[config.mk]
export PLATFORM = ihp-sg13g2
export DESIGN_NAME = alu_share_ctrl
export DESIGN_NICKNAME = d
export VERILOG_FILES = /design/src/rtl/alu_share_ctrl_pkg.sv /design/src/rtl/ALU.sv /design/src/rtl/alu_rr_arb.sv /design/src/rtl/alu_share_ctrl.sv
export SDC_FILE = /design/constraint.sdc
export NUM_CORES = 1
export LEC_CHECK = 0
export BUFFER_PORTS_ARGS = -buffer_cell sg13g2_buf_4
export CAP_MARGIN = 25
export CORE_ASPECT_RATIO = 0.75
export CORE_UTILIZATION = 35
export DETAILED_ROUTE_END_ITERATION = 10
export REMOVE_ABC_BUFFERS = 1
export SYNTH_ARGS = -nofsm -noshare
export SYNTH_HDL_FRONTEND = slang
export SYNTH_SLANG_ARGS = --single-unit
[constraint.sdc]
create_clock -name clk -period 3.5 [get_ports clk]
set_input_delay 0.175 -clock clk [delete_from_list [all_inputs] [get_ports clk]]
set_output_delay 0.175 -clock clk [all_outputs]
set_load 0.05 [all_outputs]
[src/rtl/alu_share_ctrl_pkg.sv]
// Shared definitions for the shared-ALU controller: widths, function codes,
// FSM state encoding and the latched operation record.
package alu_share_ctrl_pkg;

    localparam int unsigned ALU_DATA_W  = 32;
    localparam int unsigned ALU_SHAMT_W = 5;
    localparam int unsigned ALU_FUNCT_W = 6;

    localparam logic [ALU_FUNCT_W-1:0] FUNCT_ADDU = 6'h09;
    localparam logic [ALU_FUNCT_W-1:0] FUNCT_SUBU = 6'h0A;
    localparam logic [ALU_FUNCT_W-1:0] FUNCT_AND  = 6'h11;
    localparam logic [ALU_FUNCT_W-1:0] FUNCT_SLL  = 6'h21;

    localparam logic [1:0] S_IDLE = 2'd0;
    localparam logic [1:0] S_EXEC = 2'd1;
    localparam logic [1:0] S_RESP = 2'd2;

    typedef struct packed {
        logic [ALU_DATA_W-1:0]  src1;
        logic [ALU_DATA_W-1:0]  src2;
        logic [ALU_SHAMT_W-1:0] shamt;
        logic [ALU_FUNCT_W-1:0] funct;
    } alu_op_t;

    function automatic logic funct_supported(input logic [ALU_FUNCT_W-1:0] funct);
        logic ok;
        case (funct)
            FUNCT_ADDU, FUNCT_SUBU, FUNCT_AND, FUNCT_SLL: ok = 1'b1;
            default:                                      ok = 1'b0;
        endcase
        return ok;
    endfunction

endpackage

[src/rtl/ALU.sv]
// Combinational 32-bit ALU: Addu/Subu/And/SLL with Zero and a 33rd-bit Carry.
// Unsupported function codes produce result 0, zero 1, carry 0.
module ALU
    import alu_share_ctrl_pkg::*;
(
    input  logic [ALU_DATA_W-1:0]  src1,
    input  logic [ALU_DATA_W-1:0]  src2,
    input  logic [ALU_SHAMT_W-1:0] shamt,
    input  logic [ALU_FUNCT_W-1:0] funct,
    output logic [ALU_DATA_W-1:0]  result,
    output logic                   zero,
    output logic                   carry
);

    logic [ALU_DATA_W:0] wide;

    // Bit ALU_DATA_W is the carry-out / borrow / bit shifted past the MSB.
    always_comb begin
        wide = '0;
        case (funct)
            FUNCT_ADDU: wide = {1'b0, src1} + {1'b0, src2};
            FUNCT_SUBU: wide = {1'b0, src1} - {1'b0, src2};
            FUNCT_AND:  wide = {1'b0, src1 & src2};
            FUNCT_SLL:  wide = {1'b0, src1} << shamt;
            default:    wide = '0;
        endcase
    end

    assign result = wide[ALU_DATA_W-1:0];
    assign carry  = wide[ALU_DATA_W];
    assign zero   = (wide[ALU_DATA_W-1:0] == '0);

endmodule

[src/rtl/alu_rr_arb.sv]
// Two-way round-robin arbiter; grant is one-hot (or zero when nobody is valid).
module alu_rr_arb (
    input  logic [1:0] valid,
    input  logic       last_grant,
    output logic [1:0] grant
);

    // On a tie, favour whichever requester did not win last time.
    always_comb begin
        grant = 2'b00;
        case (valid)
            2'b11:   grant = last_grant ? 2'b01 : 2'b10;
            default: grant = valid;
        endcase
    end

endmodule

[src/rtl/alu_share_ctrl.sv]
// Time-shares one ALU between two requesters with round-robin arbitration.
// Define ALU_ERR_EN to short-circuit unsupported funct codes into an error response.
module alu_share_ctrl
    import alu_share_ctrl_pkg::*;
#(
    parameter int unsigned DATA_W  = ALU_DATA_W,
    parameter int unsigned SHAMT_W = ALU_SHAMT_W,
    parameter int unsigned FUNCT_W = ALU_FUNCT_W
) (
    input  logic               clk,
    input  logic               rst,

    input  logic               req0_valid,
    output logic               req0_ready,
    input  logic [DATA_W-1:0]  req0_src1,
    input  logic [DATA_W-1:0]  req0_src2,
    input  logic [SHAMT_W-1:0] req0_shamt,
    input  logic [FUNCT_W-1:0] req0_funct,

    input  logic               req1_valid,
    output logic               req1_ready,
    input  logic [DATA_W-1:0]  req1_src1,
    input  logic [DATA_W-1:0]  req1_src2,
    input  logic [SHAMT_W-1:0] req1_shamt,
    input  logic [FUNCT_W-1:0] req1_funct,

    output logic               resp_valid,
    input  logic               resp_ready,
    output logic               resp_id,
    output logic [DATA_W-1:0]  resp_result,
    output logic               resp_zero,
    output logic               resp_carry
`ifdef ALU_ERR_EN
    ,
    output logic               resp_err
`endif
);

    logic [1:0]        state_q, state_d;
    logic              last_grant_q;
    logic              id_q;
    alu_op_t           op_q;
    alu_op_t           req_op;
    logic [1:0]        grant;
    logic              accept;
    logic              skip_alu;

    logic [DATA_W-1:0] res_q;
    logic              zero_q;
    logic              carry_q;
    logic [DATA_W-1:0] alu_result;
    logic              alu_zero;
    logic              alu_carry;

    alu_rr_arb u_arb (
        .valid      ({req1_valid, req0_valid}),
        .last_grant (last_grant_q),
        .grant      (grant)
    );

    assign accept     = (state_q == S_IDLE) && (grant != 2'b00) && !rst;
    assign req0_ready = (state_q == S_IDLE) && grant[0] && !rst;
    assign req1_ready = (state_q == S_IDLE) && grant[1] && !rst;

    always_comb begin
        req_op = '0;
        if (grant[1]) begin
            req_op.src1  = req1_src1;
            req_op.src2  = req1_src2;
            req_op.shamt = req1_shamt;
            req_op.funct = req1_funct;
        end else begin
            req_op.src1  = req0_src1;
            req_op.src2  = req0_src2;
            req_op.shamt = req0_shamt;
            req_op.funct = req0_funct;
        end
    end

`ifdef ALU_ERR_EN
    assign skip_alu = !funct_supported(req_op.funct);
`else
    assign skip_alu = 1'b0;
`endif

    ALU u_alu (
        .src1   (op_q.src1),
        .src2   (op_q.src2),
        .shamt  (op_q.shamt),
        .funct  (op_q.funct),
        .result (alu_result),
        .zero   (alu_zero),
        .carry  (alu_carry)
    );

    always_comb begin
        state_d = state_q;
        unique case (state_q)
            S_IDLE:  if (accept) state_d = skip_alu ? S_RESP : S_EXEC;
            S_EXEC:  state_d = S_RESP;
            S_RESP:  if (resp_ready) state_d = S_IDLE;
            default: state_d = S_IDLE;
        endcase
    end

`ifdef ALU_ERR_EN
    logic err_q;

    always_ff @(posedge clk) begin
        if (rst) begin
            err_q <= 1'b0;
        end else if (accept) begin
            err_q <= skip_alu;
        end
    end

    assign resp_err = err_q;
`endif

    always_ff @(posedge clk) begin
        if (rst) begin
            state_q      <= S_IDLE;
            last_grant_q <= 1'b1;
            id_q         <= 1'b0;
            op_q         <= '0;
            res_q        <= '0;
            zero_q       <= 1'b0;
            carry_q      <= 1'b0;
        end else begin
            state_q <= state_d;
            if (accept) begin
                op_q         <= req_op;
                id_q         <= grant[1];
                last_grant_q <= grant[1];
                // Error responses bypass EXEC, so clear the payload here.
                if (skip_alu) begin
                    res_q   <= '0;
                    zero_q  <= 1'b0;
                    carry_q <= 1'b0;
                end
            end
            if (state_q == S_EXEC) begin
                res_q   <= alu_result;
                zero_q  <= alu_zero;
                carry_q <= alu_carry;
            end
        end
    end

    assign resp_valid  = (state_q == S_RESP);
    assign resp_id     = id_q;
    assign resp_result = res_q;
    assign resp_zero   = zero_q;
    assign resp_carry  = carry_q;

endmodule

==> results_dict.tcl, run 1 <==
set metrics [dict create \
    ys.flop_type "dfrbpq_1" \
    routedWlPerCell_um 27.6 \
    start_util_pct 35.9 \
    vias_per_cell 6.04 \
    place.port_buffers 192 \
    syn_to_final_growth_pct 33.9 \
    rsz0062_at_grt "yes" \
    finalHoldViolCount 0 \
    drive_above_1_share_pct 14.3 \
    grt_util_metal3_pct 18.3 \
    routed_wl_um 58200 \
    clockBufferDepth 3 \
    cts.sinks 113 \
    htree_levels 5 \
    powerDensity_nw_per_um2 236 \
    drc_errors 0 \
    tns_ps -634 \
    busiest_layer "Metal2" \
    clockRootBuffer "buf_16" \
    cts_buffers 49 \
    clock_latency_ps 290 \
    setup_violations 6 \
    yosysWarnings 1 \
    netlist_instances 1600 \
    period_needed_ps 3650 \
    antenna_found_initial 0 \
    regArea_um2 5540 \
    overflow 0 \
    grt_pass1_wl_um 88200 \
    post-route-period-util_pct 104 \
    die_w_um 314 \
    vias 12700 \
    arrival_ps 3810 \
    startpoint_type "flip-flop" \
    die-area_um2 76600 \
    ir_worst_vdd_mv 6.10 \
    multiInputGateArea_um2 13100 \
    dpl.cell_count 1993 \
    crit_fanout 5 \
    critPathCaptureType "flip-flop" \
    antenna_cells 0 \
    die_y_um 244 \
    setup_ws_ps -148 \
    final_nets 2247 \
    worst-setup-path-type "reg2reg" \
    syn_area_per_cell_um2 12.8 \
    synth-seq-cells 113 \
    firstDrtPassIters 5 \
    coreArea_um2 56800 \
    grtUsageTotal_pct 9.80 \
    drv_fanout 1 \
    whs_ps 121 \
    cp.required_ps 3660 \
    drv_cap 0 \
    grt_max_degree 17 \
    hold_class "in2reg" \
    relSlewSlack_pct 81.6 \
    first_iter_violations 651 \
    p_leak_uw 2.01 \
    synth_cell_types 41 \
    slew_viol_final 0 \
    violations "max-fanout violations, negative setup slack" \
    grtUsagemetal2_pct 20.7 \
    cts.clk_slew.worst_paths_ps 20 \
    grt_pass1_vias 13300 \
    seq_area_frac_synth_pct 27.1 \
    n_tap_cell 0 \
    use_metal4_pct 0.170 \
    ios 193 \
    fin_cells 2105 \
    std_cell_rows 54 \
    cts_tree "done" \
    worst_pin_slew_ps 462 \
    fin_skew_ps 8.43 \
    hpwl_um 47800 \
    synth_area_um2 20400 \
    max_freq_mhz 274 \
    fillers 3472 \
    antenna_left 0 \
    status "complete, but fails checks" \
    place.gp.congestion 0.576 \
]
cells in the mapped netlist (3+ instances only):
cell      number  area (um2)
inv_1         50         272
and3_1        13         165
nand2_1      131         951
a21oi_2        4        58.1
nand2b_1      26         236
nor2_1       192        1390
a21oi_1       97         880
buf_1        170        1230
mux2_1        99        1800
or2_1         15         136
a22oi_1       38         412
nor2b_2        3        38.1
nor4_1        14         152
nand4_1       18         196
nor2b_1       83         753
nand3b_1      11         140
or4_1          5        72.6
and4_1         5        72.6
buf_8          3        70.8
buf_2         18         163
buf_4          7         102
xnor2_1       58         842
dfrbpq_1     113        5540
nor3_1        99         898
a221oi_1      93        1350
xor2_1        19         276
o21ai_1      102         925
a21o_1        19         241
nand3_1       35         318
or3_1          8         102
and2_1        38         345
through the flow:
step | power [uW] | utilization (%) | area [um2] | worst slack, ps
final | 6450 | 48.1 | 27300 | -148
after global routing | 6710 | 48.1 | 27300 | -435
after CTS | 6420 | 47.8 | 27100 | -80.8
after detailed placement | 3650 | 43.2 | 24500 | -126
after global placement | 3630 | 43.2 | 24500 | 19.9
after floorplan | 3060 | - | 19600 | -3600
power breakdown:
part	internal [uW]	switching, uW	total [uW]
clock	2040	686	2720
sequential	1910	91.5	2000
combinational	759	967	1730
total	4710	1740	6450
worst max-delay path, cell delays in order, from the launching register on:
cell and delay, ps:
dfrbpq_1 180, nor2b_2 140, nand3_1 130, a221oi_1 160, buf_2 120, nand4_1 130, a22oi_1 190, a221oi_1 140
a221oi_1 190, buf_2 140, buf_1 80, o21ai_1 80, a22oi_1 160, buf_1 120, a22oi_1 90, a221oi_1 150
xnor2_1 130, a221oi_1 210, and4_1 190, nand4_1 160, nor4_2 170, and4_1 210, nand4_1 140, o21ai_1 110
placed cells by master (no fill, tap or decap), drive strengths merged, types with 26 or more instances in the layout:
cell / count
a22oi: 38
buf: 577
nor3: 101
inv: 65
and2: 39
nor2: 194
a21oi: 101
nand2: 132
tiehi: 113
dfrbpq: 113
nand2b: 26
nor2b: 86
xnor2: 58
mux2: 100
o21ai: 102
nand3: 35
a221oi: 93
state kept, by name, indices dropped and copies added, names as in the netlist:
signal        cells
resp_id           1
op_q             75
resp_result      32
resp_zero         1
last_grant_q      1
resp_carry        1
state_q           2
path summary, 6_finish.rpt:
path | depth (start not counted) | slack [ps] | to | startpoint
max reg2reg | 23 | -150 | resp_zero | op_q[1]
min | 3 | 120 | op_q[35] | req1_src2[24]
max | 23 | -150 | resp_zero | op_q[1]
min reg2reg | 2 | 310 | resp_result[17] | resp_result[17]
area by class of cell:
type,count,area share [%]
inverter,50,0.996
multi-input combinational,1237,47.8
tie,113,3.00
timing repair buffer,528,19.5
sequential,113,20.3
clock inverter,15,0.299
clock buffer,49,8.13
metal layers:
metal   vias to the layer above  wire length [um]
Metal1                     6540                 -
Metal2                     5767             26500
Metal3                      383             29400
Metal4                       29              1940
Metal5                        -               371
kinds of logic (layout without fill, tap and decap cells):
kind of cell / after synthesis / in the layout / share of synthesized area (%)
flip-flops: 113 / 113 / 27.1
multiplexers: 102 / 102 / 9.27
other: 1 / 113 / 0.0356
XOR/XNOR: 77 / 77 / 5.48
AND/OR/NAND/NOR: 705 / 705 / 29.9
AO/OA/AOI/OAI: 353 / 353 / 18.9
buffers and inverters: 249 / 642 / 9.25
timing repair:
item                       4_1_cts  5_1_grt
setup endpoints to repair        7        9
pin swaps                       29       47
hold buffers                     0        0
gates resized for setup         11       15
setup buffers                   33       22
Power figures use the tool's default switching activity.
==> run 2: changes to the inputs <==
SETUP_SLACK_MARGIN = 0.4   (was unset)
==> run 2 against run 1 <==
The run still ends with max-fanout violations, negative setup slack unresolved. Register-to-register slack lost 140 ps. Design area shrank 0.13%. Sequential cell count is the same.
==> results_dict.tcl, run 2 (synthesized netlist as in run 1, its figures left out) <==
set metrics [dict create \
    antenna_found_initial 0 \
    syn_to_final_growth_pct 33.7 \
    antenna_left 0 \
    die_y_um 244 \
    final_cell_area_um2 27300 \
    clockRootBuffer "buf_16" \
    powerDensity_nw_per_um2 236 \
    hold_class "in2reg" \
    critPathMaxStageDelay_ps 230 \
    drc_errors 0 \
    n_tap_cell 0 \
    antenna_cells 0 \
    power_uw 6450 \
    post-route-period-util_pct 108 \
    start_util_pct 35.9 \
    vias 12700 \
    die-area_um2 76600 \
    cts_tree "done" \
    placed_area_um2 24500 \
    cp.required_ps 3660 \
    setup_ws_ps -285 \
    clockBufferDepth 3 \
    status "complete, but fails checks" \
    vias_per_cell 6.05 \
    place.port_buffers 192 \
    setup_violations 7 \
    ios 193 \
    grt_pass1_vias 13300 \
    arrival_ps 3940 \
    coreArea_um2 56800 \
    tns_ps -956 \
    violations "max-fanout violations, negative setup slack" \
    worst_pin_slew_ps 470 \
    first_iter_violations 637 \
    slowest_stage "and4_1" \
    cpMostUsedCell "a221oi_1" \
    fillers 3473 \
    cts_hold_buf 0 \
    grt_max_degree 17 \
    startpoint_type "flip-flop" \
    routed_wl_um 58200 \
    cts.sinks 113 \
    ir_worst_vdd_mv 5.24 \
    clock_latency_ps 290 \
    firstDrtPassIters 5 \
    p_leak_uw 2.01 \
    die_w_um 314 \
    grtUsageTotal_pct 9.80 \
    final_nets 2240 \
    period_needed_ps 3780 \
    drive_above_1_share_pct 14.8 \
    r2r_cells 26 \
    cts_buffers 49 \
    fin_skew_ps 8.16 \
    relSlewSlack_pct 81.3 \
    layout_commonest_cell "buf_1" \
    overflow 0 \
    finalHoldViolCount 0 \
    whs_path_depth 3 \
    slew_viol_final 0 \
    critPathCaptureType "flip-flop" \
    layout_common_cells "301 x buf_1, 196 x buf_4, 187 x nor2_1" \
    top_register "op_q" \
    routedWlPerCell_um 27.7 \
    hpwl_um 47800 \
    max_freq_mhz 264 \
    largest_reg_flops 75 \
    cts.clk_slew.worst_paths_ps 20 \
    grt_pass1_wl_um 88300 \
    htree_levels 5 \
    place.gp.congestion 0.576 \
    rsz0062_at_grt "yes" \
    drv_cap 0 \
    worst-setup-path-type "reg2reg" \
    crit_fanout 5 \
    drv_fanout 1 \
    dpl_worst_slack_ps -126 \
    std_cell_rows 54 \
]
run 2: changes by cell type in the layout (fill, tap and decap cells not counted), moves of 2 or more:
| cell | delta |
|---|---|
| buf_2 | +3 |
| nor4_2 | -2 |
| nand2_1 | -2 |
| nor2_1 | -4 |
| a21oi_2 | +4 |
| a21oi_1 | -4 |
| buf_4 | -2 |
| nand2_2 | +2 |
| nor4_1 | +2 |
| nor2_2 | +4 |
| buf_1 | -8 |
run 2: cell type report:
type | instances | area, um2 | share of cell area (%)
inverters | 50 | 272 | 0.997
clock buffers | 49 | 2220 | 8.14
flip-flops and latches | 113 | 5540 | 20.3
clock inverters | 15 | 81.6 | 0.299
tie cells | 113 | 820 | 3.01
multi-input cells | 1237 | 13100 | 48.0
repair buffers | 521 | 5260 | 19.3
run 2: final timing paths:
| path | startpoint | endpoint | slack, ps |
|---|---|---|---|
| worst min-delay path | req1_src2[24] | op_q[35] | 120 |
| worst max-delay path | op_q[1] | resp_zero | -280 |
| worst max register to register | op_q[1] | resp_zero | -280 |
| worst min register to register | resp_result[17] | resp_result[17] | 300 |
run 2: layer usage:
metal | share of wire (%) | GRT usage (%) | routed length (um)
Metal2 | 46 | 20.7 | 26600
Metal3 | 50 | 18.3 | 29300
Metal4 | 3.3 | 0.238 | 1920
Metal5 | 0.73 | 0.175 | 422
run 2: what timing repair did:
action | 4_1_cts | 5_1_grt
resized for setup | 15 | 20
endpoints found under the setup margin | 10 | 13
setup buffers | 34 | 7
pin swaps | 32 | 22
run 2: report_power, final:
group | internal (uW) | switching, uW
sequential | 1910 | 91.4
combinational | 752 | 969
clock | 2040 | 684
total | 4700 | 1750
run 2: worst max-delay path, delay by kind of cell, from the launching register on:
kind | cells | cell delay, ps
AO/OA/AOI/OAI | 9 | 1420
XOR/XNOR | 1 | 140
buffers and inverters | 8 | 640
flip-flops | 1 | 180
AND/OR/NAND/NOR | 8 | 1260
run 2: stage by stage:
step           hold slack [ps]  util [%]  instances
2_1_floorplan              228         -       1513
3_3_place_gp               298      43.2       1993
3_5_place_dp               300      43.2       1993
5_1_grt                    105      48.0       2098
6_report                   122      48.0       2098
4_1_cts                   73.1      47.8       2091
